`config.mk`:
```
export PLATFORM = ihp-sg13g2
export DESIGN_NAME = haze_pass_sequencer_flat
export DESIGN_NICKNAME = d
export VERILOG_FILES = /design/src/rtl/haze_pass_sequencer_pkg.sv /design/src/rtl/haze_pass_sequencer_if.sv /design/src/rtl/haze_pass_sequencer_counter.sv /design/src/rtl/haze_pass_sequencer.sv /design/src/flat_wrapper.sv
export SDC_FILE = /design/constraint.sdc
export NUM_CORES = 1
export LEC_CHECK = 0
export BUFFER_PORTS_ARGS = -buffer_cell sg13g2_buf_2
export CORE_ASPECT_RATIO = 0.75
export CORE_MARGIN = 17
export CORE_UTILIZATION = 44
export CTS_CLUSTER_SIZE = 5
export DETAILED_ROUTE_END_ITERATION = 7
export PLACE_DENSITY_LB_ADDON = 0.2
export SLEW_MARGIN = 20
export SYNTH_ARGS = -nofsm -noshare
export SYNTH_HDL_FRONTEND = slang
export SYNTH_HIERARCHICAL = 1
export SYNTH_SLANG_ARGS = --single-unit
```
`constraint.sdc`:
```
create_clock -name ACLK -period 1.5 [get_ports ACLK]
set_input_delay 0.075 -clock ACLK [delete_from_list [all_inputs] [get_ports ACLK]]
set_output_delay 0.075 -clock ACLK [all_outputs]
set_load 0.05 [all_outputs]
```
`src/rtl/haze_pass_sequencer_pkg.sv`:
```
// Shared types and constants for the two-pass haze frame sequencer.
package haze_pkg;

    typedef enum logic [2:0] {
        IDLE     = 3'd0,
        PASS1    = 3'd1,
        WAIT_ALE = 3'd2,
        PASS2    = 3'd3,
        DRAIN    = 3'd4
    } seq_state_t;

    localparam logic [1:0] PASS_IDLE = 2'd0;
    localparam logic [1:0] PASS_1    = 2'd1;
    localparam logic [1:0] PASS_2    = 2'd2;

    localparam int DEF_IMG_WIDTH  = 512;
    localparam int DEF_IMG_HEIGHT = 512;

endpackage

```
`src/rtl/haze_pass_sequencer_if.sv`:
```
// Stream bundle around the sequencer: DMA input, ALE and TE feeds,
// datapath return and the M_AXIS output. The sequencer uses the slave view.
interface haze_pass_sequencer_if;
    logic [31:0] S_AXIS_TDATA;
    logic        S_AXIS_TVALID;
    logic        S_AXIS_TLAST;
    logic        S_AXIS_TREADY;

    logic [23:0] ale_tdata;
    logic        ale_tvalid;
    logic        ale_tready;

    logic [23:0] te_tdata;
    logic        te_tvalid;
    logic        te_tready;

    logic [23:0] dp_tdata;
    logic        dp_tvalid;
    logic        dp_tready;

    logic [31:0] M_AXIS_TDATA;
    logic        M_AXIS_TVALID;
    logic        M_AXIS_TLAST;
    logic        M_AXIS_TREADY;

    modport slave (
        input  S_AXIS_TDATA, S_AXIS_TVALID, S_AXIS_TLAST,
        output S_AXIS_TREADY,
        output ale_tdata, ale_tvalid,
        input  ale_tready,
        output te_tdata, te_tvalid,
        input  te_tready,
        input  dp_tdata, dp_tvalid,
        output dp_tready,
        output M_AXIS_TDATA, M_AXIS_TVALID, M_AXIS_TLAST,
        input  M_AXIS_TREADY
    );

    modport master (
        output S_AXIS_TDATA, S_AXIS_TVALID, S_AXIS_TLAST,
        input  S_AXIS_TREADY,
        input  ale_tdata, ale_tvalid,
        output ale_tready,
        input  te_tdata, te_tvalid,
        output te_tready,
        output dp_tdata, dp_tvalid,
        input  dp_tready,
        input  M_AXIS_TDATA, M_AXIS_TVALID, M_AXIS_TLAST,
        output M_AXIS_TREADY
    );
endinterface

```
`src/rtl/haze_pass_sequencer_counter.sv`:
```
// Beat counter: counts handshakes 0..MAX-1 and returns to 0 after the last one.
module haze_beat_counter
    import haze_pkg::*;
#(
    parameter int MAX = 16
) (
    input  logic                       ACLK,
    input  logic                       ARESETn,
    input  logic                       i_clear,
    input  logic                       i_inc,
    output logic [$clog2(MAX+1)-1:0]   o_count,
    output logic                       o_is_last
);
    localparam int CW = $clog2(MAX+1);

    logic [CW-1:0] r_count;

    // Count accepted beats; the last beat of a pass folds the count back to 0.
    always_ff @(posedge ACLK) begin
        if (!ARESETn || i_clear)
            r_count <= '0;
        else if (i_inc)
            r_count <= o_is_last ? '0 : r_count + 1'b1;
    end

    assign o_count   = r_count;
    assign o_is_last = (r_count == CW'(MAX - 1));
endmodule

```
`src/rtl/haze_pass_sequencer.sv`:
```
// Two-pass frame sequencer: pass 1 feeds ALE, pass 2 feeds TE once ALE has
// reported, and the datapath return is framed with a count-based TLAST.
//
// state    | meaning
// IDLE     | waiting for enable; stray datapath beats are discarded
// PASS1    | input stream routed to ALE
// WAIT_ALE | input stalled until ale_done has been seen
// PASS2    | input stream routed to TE, datapath output forwarded
// DRAIN    | input complete, forwarding remaining datapath output
module haze_pass_sequencer
    import haze_pkg::*;
#(
    parameter int IMG_WIDTH    = DEF_IMG_WIDTH,
    parameter int IMG_HEIGHT   = DEF_IMG_HEIGHT,
    parameter int FRAME_PIXELS = IMG_WIDTH * IMG_HEIGHT
) (
    input  logic                   ACLK,
    input  logic                   ARESETn,
    input  logic                   i_enable,
    haze_pass_sequencer_if.slave   bus,
    output logic                   o_ale_clear,
    input  logic                   i_ale_done,
    output logic                   o_busy,
    output logic [1:0]             o_pass_id,
    output logic                   o_frame_done,
    output logic                   o_err_tlast,
    output logic                   o_err_stray
);
    localparam int CW = $clog2(FRAME_PIXELS + 1);

    seq_state_t    r_state;
    seq_state_t    w_next;
    logic          r_ale_seen;
    logic          r_ale_clear;
    logic          r_frame_done;
    logic          r_err_tlast;
    logic          r_err_stray;

    logic [CW-1:0] w_in_cnt;
    logic [CW-1:0] w_out_cnt;
    logic          w_in_last;
    logic          w_out_last;
    logic          w_start;
    logic          w_in_hs;
    logic          w_out_hs;
    logic          w_out_pass;
    logic          w_in_fin;
    logic          w_out_fin;
    logic          w_unused_tdata_hi;

    assign w_start    = (r_state == IDLE) && i_enable;
    assign w_in_hs    = bus.S_AXIS_TVALID && bus.S_AXIS_TREADY;
    assign w_out_hs   = bus.dp_tvalid && bus.dp_tready;
    assign w_out_pass = (r_state == PASS2) || (r_state == DRAIN);
    assign w_in_fin   = w_in_hs && w_in_last;
    assign w_out_fin  = w_out_hs && w_out_pass && w_out_last;

    assign w_unused_tdata_hi = ^bus.S_AXIS_TDATA[31:24];

    haze_beat_counter #(.MAX(FRAME_PIXELS)) u_in_cnt (
        .ACLK      (ACLK),
        .ARESETn   (ARESETn),
        .i_clear   (w_start),
        .i_inc     (w_in_hs),
        .o_count   (w_in_cnt),
        .o_is_last (w_in_last)
    );

    haze_beat_counter #(.MAX(FRAME_PIXELS)) u_out_cnt (
        .ACLK      (ACLK),
        .ARESETn   (ARESETn),
        .i_clear   (w_start),
        .i_inc     (w_out_hs && w_out_pass),
        .o_count   (w_out_cnt),
        .o_is_last (w_out_last)
    );

    // State register; reset drops straight back to IDLE without an ALE clear.
    always_ff @(posedge ACLK) begin
        if (!ARESETn)
            r_state <= IDLE;
        else
            r_state <= w_next;
    end

    // Next state: passes end on beat count; the output-final beat always wins.
    always_comb begin
        w_next = r_state;
        case (r_state)
            IDLE:     if (i_enable)   w_next = PASS1;
            PASS1:    if (w_in_fin)   w_next = WAIT_ALE;
            WAIT_ALE: if (r_ale_seen) w_next = PASS2;
            PASS2: begin
                if (w_out_fin)       w_next = IDLE;
                else if (w_in_fin)   w_next = DRAIN;
            end
            DRAIN:    if (w_out_fin)  w_next = IDLE;
            default:                  w_next = IDLE;
        endcase
    end

    // Outputs: zero-latency routing of the input and datapath streams by state.
    always_comb begin
        bus.S_AXIS_TREADY = 1'b0;
        bus.ale_tdata     = '0;
        bus.ale_tvalid    = 1'b0;
        bus.te_tdata      = '0;
        bus.te_tvalid     = 1'b0;
        bus.dp_tready     = 1'b1;
        bus.M_AXIS_TDATA  = '0;
        bus.M_AXIS_TVALID = 1'b0;
        bus.M_AXIS_TLAST  = 1'b0;
        o_busy            = (r_state != IDLE);
        o_pass_id         = PASS_IDLE;
        case (r_state)
            PASS1, WAIT_ALE: o_pass_id = PASS_1;
            PASS2, DRAIN:    o_pass_id = PASS_2;
            default:         o_pass_id = PASS_IDLE;
        endcase
        if (r_state == PASS1) begin
            bus.S_AXIS_TREADY = bus.ale_tready;
            bus.ale_tvalid    = bus.S_AXIS_TVALID;
            bus.ale_tdata     = bus.S_AXIS_TDATA[23:0];
        end
        if (r_state == PASS2) begin
            bus.S_AXIS_TREADY = bus.te_tready;
            bus.te_tvalid     = bus.S_AXIS_TVALID;
            bus.te_tdata      = bus.S_AXIS_TDATA[23:0];
        end
        if (w_out_pass) begin
            bus.M_AXIS_TVALID = bus.dp_tvalid;
            bus.M_AXIS_TDATA  = {8'h00, bus.dp_tdata};
            bus.M_AXIS_TLAST  = w_out_last && bus.dp_tvalid;
            bus.dp_tready     = bus.M_AXIS_TREADY;
        end
    end

    // Status flags: frame start clears them, the ALE clear and frame_done are pulses.
    always_ff @(posedge ACLK) begin
        if (!ARESETn) begin
            r_ale_seen   <= 1'b0;
            r_ale_clear  <= 1'b0;
            r_frame_done <= 1'b0;
            r_err_tlast  <= 1'b0;
            r_err_stray  <= 1'b0;
        end else begin
            r_ale_clear  <= w_start;
            r_frame_done <= w_out_fin;
            if (w_start) begin
                r_ale_seen  <= 1'b0;
                r_err_tlast <= 1'b0;
                r_err_stray <= 1'b0;
            end else begin
                if (i_ale_done && ((r_state == PASS1) || (r_state == WAIT_ALE)))
                    r_ale_seen <= 1'b1;
                if (w_in_hs && (bus.S_AXIS_TLAST != w_in_last))
                    r_err_tlast <= 1'b1;
                // A stray beat outside the output window, or the output frame
                // completing before pass 2 input has finished.
                if ((w_out_hs && !w_out_pass) ||
                    (w_out_fin && (r_state == PASS2) && !w_in_fin))
                    r_err_stray <= 1'b1;
            end
        end
    end

    assign o_ale_clear  = r_ale_clear;
    assign o_frame_done = r_frame_done;
    assign o_err_tlast  = r_err_tlast;
    assign o_err_stray  = r_err_stray;
endmodule

```
`src/flat_wrapper.sv`:
```
// flat-port wrapper written by rule: the top's interface ports become plain ports
module haze_pass_sequencer_flat import haze_pkg::*;
#(
    parameter int IMG_WIDTH    = DEF_IMG_WIDTH,
    parameter int IMG_HEIGHT   = DEF_IMG_HEIGHT,
    parameter int FRAME_PIXELS = IMG_WIDTH * IMG_HEIGHT
)
  (ACLK, ARESETn, i_enable, o_ale_clear, i_ale_done, o_busy, o_pass_id, o_frame_done, o_err_tlast, o_err_stray, bus_S_AXIS_TDATA, bus_S_AXIS_TVALID, bus_S_AXIS_TLAST, bus_S_AXIS_TREADY, bus_ale_tdata, bus_ale_tvalid, bus_ale_tready, bus_te_tdata, bus_te_tvalid, bus_te_tready, bus_dp_tdata, bus_dp_tvalid, bus_dp_tready, bus_M_AXIS_TDATA, bus_M_AXIS_TVALID, bus_M_AXIS_TLAST, bus_M_AXIS_TREADY);
  haze_pass_sequencer_if bus_i ();
  input  logic ACLK;
  input  logic ARESETn;
  input  logic i_enable;
  output logic o_ale_clear;
  input  logic i_ale_done;
  output logic o_busy;
  output logic [1:0] o_pass_id;
  output logic o_frame_done;
  output logic o_err_tlast;
  output logic o_err_stray;
  input wire logic [$bits(bus_i.S_AXIS_TDATA)-1:0] bus_S_AXIS_TDATA;
  input wire logic [$bits(bus_i.S_AXIS_TVALID)-1:0] bus_S_AXIS_TVALID;
  input wire logic [$bits(bus_i.S_AXIS_TLAST)-1:0] bus_S_AXIS_TLAST;
  output wire logic [$bits(bus_i.S_AXIS_TREADY)-1:0] bus_S_AXIS_TREADY;
  output wire logic [$bits(bus_i.ale_tdata)-1:0] bus_ale_tdata;
  output wire logic [$bits(bus_i.ale_tvalid)-1:0] bus_ale_tvalid;
  input wire logic [$bits(bus_i.ale_tready)-1:0] bus_ale_tready;
  output wire logic [$bits(bus_i.te_tdata)-1:0] bus_te_tdata;
  output wire logic [$bits(bus_i.te_tvalid)-1:0] bus_te_tvalid;
  input wire logic [$bits(bus_i.te_tready)-1:0] bus_te_tready;
  input wire logic [$bits(bus_i.dp_tdata)-1:0] bus_dp_tdata;
  input wire logic [$bits(bus_i.dp_tvalid)-1:0] bus_dp_tvalid;
  output wire logic [$bits(bus_i.dp_tready)-1:0] bus_dp_tready;
  output wire logic [$bits(bus_i.M_AXIS_TDATA)-1:0] bus_M_AXIS_TDATA;
  output wire logic [$bits(bus_i.M_AXIS_TVALID)-1:0] bus_M_AXIS_TVALID;
  output wire logic [$bits(bus_i.M_AXIS_TLAST)-1:0] bus_M_AXIS_TLAST;
  input wire logic [$bits(bus_i.M_AXIS_TREADY)-1:0] bus_M_AXIS_TREADY;
  assign bus_i.S_AXIS_TDATA = bus_S_AXIS_TDATA;
  assign bus_i.S_AXIS_TVALID = bus_S_AXIS_TVALID;
  assign bus_i.S_AXIS_TLAST = bus_S_AXIS_TLAST;
  assign bus_S_AXIS_TREADY = bus_i.S_AXIS_TREADY;
  assign bus_ale_tdata = bus_i.ale_tdata;
  assign bus_ale_tvalid = bus_i.ale_tvalid;
  assign bus_i.ale_tready = bus_ale_tready;
  assign bus_te_tdata = bus_i.te_tdata;
  assign bus_te_tvalid = bus_i.te_tvalid;
  assign bus_i.te_tready = bus_te_tready;
  assign bus_i.dp_tdata = bus_dp_tdata;
  assign bus_i.dp_tvalid = bus_dp_tvalid;
  assign bus_dp_tready = bus_i.dp_tready;
  assign bus_M_AXIS_TDATA = bus_i.M_AXIS_TDATA;
  assign bus_M_AXIS_TVALID = bus_i.M_AXIS_TVALID;
  assign bus_M_AXIS_TLAST = bus_i.M_AXIS_TLAST;
  assign bus_i.M_AXIS_TREADY = bus_M_AXIS_TREADY;
  haze_pass_sequencer #(.IMG_WIDTH(IMG_WIDTH), .IMG_HEIGHT(IMG_HEIGHT), .FRAME_PIXELS(FRAME_PIXELS)) u_core (.ACLK(ACLK), .ARESETn(ARESETn), .i_enable(i_enable), .bus(bus_i), .o_ale_clear(o_ale_clear), .i_ale_done(i_ale_done), .o_busy(o_busy), .o_pass_id(o_pass_id), .o_frame_done(o_frame_done), .o_err_tlast(o_err_tlast), .o_err_stray(o_err_stray));
endmodule
```
* After elaboration in Yosys (flattened, before gate mapping)
Cells that the tools add are included.
Word-level totals: register bits after elaboration 46, input bits 66, logic and storage cells 68, output and inout port bits 93
Cells by class: reductions and logical operators 25, add/sub/neg operators 2, mux-type cells 20, equality and inequality tests 12, bitwise gates (word level) 1
Operators with widths (count):
- $mux W24 | 3
- $add A19 B1 Y19 const B | 2
- $eq A19 B18 Y1 const B | 2
- $mux W19 | 2
- $mux W3 | 6
- $pmux W3 S5 | 1
- $logic_and A1 B1 Y1 | 12
- $mux W1 | 7
- $eq A3 B2 Y1 const B | 2
- $ne A2 B1 Y1 const B | 3
- $reduce_or A2 Y1 | 3
- $reduce_and A5 Y1 | 1
- $logic_or A1 B1 Y1 | 4
- $pmux W2 S2 | 1
- $eq A3 B1 Y1 const B | 1
- $eq A3 B3 Y1 const B | 1
- $logic_not A1 Y1 | 3
- $logic_not A3 Y1 | 1
- $ne A3 B1 Y1 const B | 1
- $reduce_bool A3 Y1 | 1
- $ne A2 B2 Y1 const B | 1
- $ne A1 B1 Y1 | 1
- $not A1 Y1 | 1

* Depth between registers and ports, before layout
Gate-level depths: netlist (run 1).
depth after elaboration 9, gate-level depth with buffers 9, depth with buffers taken out 8

* Cells and area by module
Netlist (run 1), hierarchy kept.
By module, submodules not included:
- haze_beat_counter | cells an instance 103, times used 2, area each 1770.9 um^2, seq. area each 930.8 um^2
- haze_pass_sequencer | cells an instance 153, times used 1, area each 1790.8 um^2, seq. area each 391.9 um^2

* Worst setup path before layout (run 1)
No wires, ideal clock.
path type register to register, start register u_core.r_state[1], end register u_core.u_out_cnt.r_count[15], in the netlist u_core/u_out_cnt/o_count[15], path slack -0.520 ns, setup time 0.118 ns, clock period less this slack 2.020 ns, data arrival time 1.902 ns, required time 1.382 ns, cell stages (with the launch flop) 10, buffers on the path 1, cell sequence dfrbpq_1 > buf_16 > inv_1 > mux2_1 > nor2b_1 > and2_1 > nand4_1 > nor4_2 > nand4_1 > mux2_1
On the way: longest elaborated chain between the ends 5, elaborated cells on any way between the ends 9, those cells by class eq/ne (2); mux (1); reduce/logical (6)
Ends and longest elaborated chain:
- start: declaration | line haze_pass_sequencer.sv:31 | seq_state_t r_state;
- start signal: assignment | line haze_pass_sequencer.sv:83 | r_state <= w_next;
- $eq A3 B2 Y1 or $eq A3 B3 Y1 (tied branches) | line haze_pass_sequencer.sv:54 | assign w_out_pass = (r_state == PASS2) || (r_state == DRAIN);
- $logic_or A1 B1 Y1 | line haze_pass_sequencer.sv:54
- $mux W1 | line haze_pass_sequencer.sv:130 | if (w_out_pass) begin
- $logic_and A1 B1 Y1 | line haze_pass_sequencer.sv:53 | assign w_out_hs = bus.dp_tvalid && bus.dp_tready;
- $logic_and A1 B1 Y1 | line haze_pass_sequencer.sv:73 | .i_inc (w_out_hs && w_out_pass),
- end signal: assignment | line haze_pass_sequencer_counter.sv:23 | r_count <= o_is_last ? '0 : r_count + 1'b1;
- end: declaration | line haze_pass_sequencer_counter.sv:16 | logic [CW-1:0] r_count;
Parallel ways exist; a longest one is shown, timed or not. A chain may end at the register's enable or synchronous reset.

* Worst setup path after layout (run 1)
start register u_core.u_in_cnt.r_count[14], in the netlist u_core/u_in_cnt/o_count[14], end register u_core.r_state[1]
On the way: longest elaborated chain between the ends 4, elaborated cells on any way between the ends 5, those cells by class eq/ne (3); reduce/logical (2)
Ends and longest elaborated chain:
- start: declaration | line haze_pass_sequencer_counter.sv:16
- start signal: assignment | line haze_pass_sequencer_counter.sv:23
- $eq A19 B18 Y1 * | line haze_pass_sequencer_counter.sv:27 | assign o_is_last = (r_count == CW'(MAX - 1));
- net u_core.w_in_last | line haze_pass_sequencer.sv:41 | logic w_in_last;
- $logic_and A1 B1 Y1 * | line haze_pass_sequencer.sv:55 | assign w_in_fin = w_in_hs && w_in_last;
- $ne A3 B1 Y1 (no source line) or $ne A2 B1 Y1 (tied branches)
- $reduce_and A5 Y1 (no source line) *
The timed path passes the listed nets; every way through them passes the cells marked *.

==> results of run 1 <==
==> worst max-delay path, delay by kind of cell, from the launching register on <==
kind / cells / cell delay, ns
compound gates: 1 / 0.09
flops: 1 / 0.22
mux: 1 / 0.19
simple gates: 6 / 0.84
==> kinds of logic after synthesis <==
group,synth area share
AOI/OAI and AO/OA,0.02585
DFF,0.4226
xor gates and xnor gates,0.08166
other,0.005444
buffers and inverters,0.05784
muxes,0.01735
and+or+nand+nor,0.3893
==> layout make-up <==
class                      instances  area [sq um]
multi-input combinational        275          2840
sequential                        46          2266
timing repair buffer             219          2007
inverter                           9         54.43
tie                               54         391.9
clock buffer                      14         166.9
clock inverter                     2         10.89
fill                             585          3759
==> synth_stat cells <==
master and n:
nand2b_2 1, buf_2 2, nand3_1 25, mux2_1 4
nor3_1 8, nor2_2 2, and3_1 5, buf_4 5
o21ai_1 2, a21oi_1 9, nor4_1 12, dfrbpq_1 46
and4_1 4, mux2_2 1, nor2b_1 28, a21o_1 1
xor2_1 13, tielo 1, nand2b_1 9, nor3_2 1
a22oi_1 1, buf_16 1, tiehi 3, nand4_1 10
nand2_1 14, or3_1 1, a221oi_1 1, buf_1 17
inv_1 9, and2_1 62, xnor2_1 17, nor4_2 2
or2_1 1, nor2_1 41
==> path summary, 6_finish.rpt <==
kind / startpoint / to / slack, ns / cells after the start
worst max-delay path: u_core/u_in_cnt/o_count[14] / u_core/r_state[1] / 0.04 / 8
worst min-delay path: bus_M_AXIS_TREADY / u_core/o_frame_done / 0.03 / 3
worst max register to register: u_core/u_in_cnt/o_count[14] / u_core/r_state[1] / 0.04 / 8
worst min register to register: u_core/o_err_tlast / u_core/o_err_tlast / 0.29 / 2
==> what timing repair did <==
action / in CTS / in global routing
pin swaps: 2 / 20
endpoints found under the setup margin: 21 / 33
gates resized for setup: 19 / 34
setup buffers: 2 / 17
==> registers in the layout, summed over array words and instances (netlist names) <==
| name | count |
|---|---|
| u_core/o_ale_clear | 1 |
| u_core/u_out_cnt/o_count | 19 |
| u_core/o_err_tlast | 1 |
| u_core/r_state | 3 |
| u_core/r_ale_seen | 1 |
| u_core/u_in_cnt/o_count | 19 |
| u_core/o_frame_done | 1 |
| u_core/o_err_stray | 1 |
==> stage by stage <==
| stage | worst slack (ns) | TNS, ns |
|---|---|---|
| after floorplan | -0.2642 | -0.9025 |
| after global placement | 0.03242 | 0 |
| after detailed placement | -0.03148 | -0.1085 |
| after CTS | -0.02848 | -0.1565 |
| after global routing | -0.05650 | -0.2429 |
| final | 0.04352 | 0 |
==> routing by layer <==
layer,share of wire,GRT usage,vias up
Metal3,0.44,0.1283,49
Metal4,0.014,0,0
Metal1,-,-,1673
Metal5,0,0,-
Metal2,0.55,0.2098,1395
==> power by group <==
| part | internal [uW] | switching, uW | total [uW] |
|---|---|---|---|
| sequential | 1690 | 11.5 | 1700 |
| combinational | 304 | 581 | 885 |
| clock | 262 | 280 | 542 |
==> impl_metrics.tcl, run 1 <==
set metrics [dict create \
    status "complete, no violations" \
    die-area_sq_um 20840 \
    cts_sinks 46 \
    critPathLaunchType "register" \
    power_uw 3126 \
    grt_antenna_before_repair 0 \
    dp_hpwl_mm 10.81 \
    cpPeakStageDelay_ns 0.22 \
    rsz0062_at_grt "yes" \
    fanout_violations 0 \
    path_clk_slew_ns 0.05 \
    period_minus_slack_ns 1.456 \
    relSlewSlack 0.8939 \
    syn_inst 359 \
    num_rows 24 \
    finalSetupViolations 0 \
    grt_max_degree 9 \
    tapCellCount 0 \
    tightest_slew_ns 0.2660 \
    grt_pass1_vias 3053 \
    synth_top_area_share 0.4226 \
    drive_gt1_frac 0.3166 \
    syn_area_sq_um 5333 \
    cap_violations 0 \
    synth.avg_cell_area_sq_um 14.85 \
    grt_pass1_wl_mm 19.58 \
    routed_via_density 5.036 \
    fmax_ghz 0.6866 \
    avgRoutedWirePerCell_microns 21.57 \
    worstSetupPathType "reg -> reg" \
    drcViolationCount 0 \
    ant_nets 0 \
    dr.pass1.iters 4 \
    finalWeightedCongestion 0.5396 \
    fin_nets 680 \
    critPathMaxFanout 4 \
    final_common_cell "buf_2" \
    core_sq_um 11500 \
    ctsHoldBuffers 0 \
    crit_required_ns 1.62 \
    timing.hold.ws_ns 0.02924 \
    drtIter0Drc 137 \
    cts_buffers 9 \
    area_growth_pct 45.08 \
    yosysTopAreaCell "dfrbpq_1" \
    final_max_slew_viol_count 0 \
    yosysSeqAreaShare 0.4226 \
    yosys_warnings 6 \
    final_cell_area_sq_um 7737 \
    ios 159 \
    yosys-top-cells-area "dfrbpq_1, and2_1, nor2_1, nor2b_1, xnor2_1" \
    cts_root_buffer "buf_4" \
    crit_arrival_ns 1.57 \
    finalHoldViolCount 0 \
    dpl.cell_count 586 \
    critPathCaptureType "register" \
    place_area_sq_um 7174 \
    finalCritPeriodShare 0.9710 \
    fin_cells 619 \
    portBuffers 142 \
    routed_wl_mm 13.35 \
    insertion_delay_ns 0.23 \
    initial_utilization 0.4639 \
    grt_overflow_total 0 \
    die_w_microns 161.1 \
    wl_metal4_microns 186 \
    layout_common_cells "buf_2, buf_1, and2_1, tiehi, nor2_1" \
    wl_metal2_mm 7.346 \
    metal3_length_mm 5.816 \
    fin_skew_ns 0.005175 \
    final_util 0.6730 \
    cp_cell_sequence "and4_1, and2_1, nand3_1, nor3_2, and2_1, a221oi_1, nor3_2, mux2_1" \
    htree_levels 3 \
    yosysUniqueCellTypes 34 \
    die_h_microns 129.3 \
    hp-class "in -> reg" \
    dr_total_vias 3117 \
    p_per_area_nw_per_um2 404.0 \
    clockBufferDepth 2 \
    peakVddDrop_mv 9.183 \
    leakagePower_uw 0.2826 \
    slowest_stage "dfrbpq_1" \
    synth-seq-cells 46 \
    antennaDiodeCount 0 \
    grt_usage 0.08171 \
    cts_tree "built" \
]
Power figures use the tool's default switching activity.
==> inputs of run 2 (changes only) <==
--- a/config.mk
+++ b/config.mk
@@ -7,11 +7,11 @@
 export LEC_CHECK = 0
 export BUFFER_PORTS_ARGS = -buffer_cell sg13g2_buf_2
 export CORE_ASPECT_RATIO = 0.75
-export CORE_MARGIN = 17
 export CORE_UTILIZATION = 44
 export CTS_CLUSTER_SIZE = 5
 export DETAILED_ROUTE_END_ITERATION = 7
-export PLACE_DENSITY_LB_ADDON = 0.2
+export PLACE_DENSITY = 0.77
+export REMOVE_ABC_BUFFERS = 1
 export SLEW_MARGIN = 20
 export SYNTH_ARGS = -nofsm -noshare
 export SYNTH_HDL_FRONTEND = slang
==> impl_metrics.tcl, run 2 (synthesis results as in run 1) <==
set metrics [dict create \
    status "complete, no violations" \
    finalHoldViolCount 0 \
    num_rows 24 \
    insertion_delay_ns 0.23 \
    final_cell_area_sq_um 7352 \
    rsz0062_at_grt "yes" \
    worstSetupPathType "reg -> reg" \
    grt_antenna_before_repair 0 \
    dp_hpwl_mm 10.53 \
    fin_skew_ns 0.006956 \
    crit_arrival_ns 1.58 \
    timing.hold.ws_ns 0.02559 \
    p_per_area_nw_per_um2 411.7 \
    clockBufferDepth 2 \
    grt_max_degree 9 \
    core_sq_um 11500 \
    routed_wl_mm 12.64 \
    place_area_sq_um 7120 \
    ios 159 \
    path_clk_slew_ns 0.04 \
    critPathLaunchType "register" \
    fin_nets 658 \
    drive_gt1_frac 0.2973 \
    drtIter0Drc 193 \
    layout_common_cells "buf_2, and2_1, buf_1, tiehi, dfrbpq_1" \
    finalCritPeriodShare 0.9733 \
    finalSetupViolations 0 \
    die-area_sq_um 21130 \
    antennaDiodeCount 0 \
    period_minus_slack_ns 1.460 \
    drcViolationCount 0 \
    fin_tns_setup_ns 0 \
    area_growth_pct 37.87 \
    grt_pass1_vias 2978 \
    r2r_slack_ns 0.04 \
    critPathCaptureType "register" \
    critPathMaxFanout 4 \
    grt_usage 0.07665 \
    relSlewSlack 0.8901 \
    final_common_cell "buf_2" \
    cts_sinks 46 \
    cts_tree "built" \
    grt_pass1_wl_mm 18.96 \
    peakVddDrop_mv 5.578 \
    multi_input_area_sq_um 2781 \
    grt_overflow_total 0 \
    post_cts.repair.setup_buffers 0 \
    cts_root_buffer "buf_4" \
    cap_violations 0 \
    fill_cells 611 \
    crit_required_ns 1.62 \
    finalWeightedCongestion 0.5060 \
    initial_utilization 0.4639 \
    routed_via_density 5.103 \
    tightest_slew_ns 0.2756 \
    fanout_violations 0 \
    dr.pass1.iters 4 \
    ant_nets 0 \
    seq_area_sq_um 2257 \
    avgRoutedWirePerCell_microns 21.36 \
    htree_levels 3 \
    cts_buffers 9 \
    final_max_slew_viol_count 0 \
    leakagePower_uw 0.2998 \
    dr_total_vias 3021 \
    portBuffers 142 \
    die_w_microns 162.1 \
    fmax_ghz 0.6850 \
    tapCellCount 0 \
    hp-class "in -> reg" \
    die_h_microns 130.3 \
]
run 2: worst max-delay path, cell delays in order, from the launching register on:
cell,delay [ns]
dfrbpq_1,0.21
and4_1,0.20
and2_1,0.14
nand3_1,0.11
nor3_2,0.12
and2_1,0.12
a221oi_1,0.09
nor3_2,0.16
mux2_1,0.19
run 2: stage by stage:
stage               total power, uW  utilization  instances  setup slack, ns
finish                         3027       0.6395        592          0.04005
global placement               2532       0.6193        580          0.05702
global route                   3140       0.6395        592         -0.04897
floorplan                      2261            -        384          -0.7982
detailed placement             2540       0.6193        580          0.02580
CTS                            3028       0.6316        591         0.008468
run 2: cell type report:
cell class / instances / share of cell area
multi-input cells: 275 / 0.3783
flip-flops and latches: 46 / 0.3070
repair buffers: 197 / 0.2354
tie cells: 54 / 0.05331
clock buffers: 9 / 0.01777
inverters: 9 / 0.006663
clock inverters: 2 / 0.001481
run 2: routing by layer:
layer	track usage	vias up	wire, microns
Metal5	0	-	0
Metal4	0	0	100
Metal3	0.1385	35	6505
Metal2	0.1708	1361	6037
Metal1	-	1625	-
run 2: timing repair:
item / CTS / global route
endpoints found under the hold margin: 0 / 1
hold buffers: 0 / 1
gates resized for setup: 0 / 20
setup endpoints to repair: 0 / 36
run 2: power breakdown:
group	switching (uW)	internal (uW)
clock	267	224
combinational	566	269
sequential	12.8	1690
total	846	2180
run 2: worst paths after layout:
path	from	endpoint	depth (start not counted)
max	u_core/u_in_cnt/o_count[14]	u_core/r_state[1]	8
min	bus_M_AXIS_TREADY	u_core/o_frame_done	3
max reg2reg	u_core/u_in_cnt/o_count[14]	u_core/r_state[1]	8
min reg2reg	u_core/r_ale_seen	u_core/r_ale_seen	2
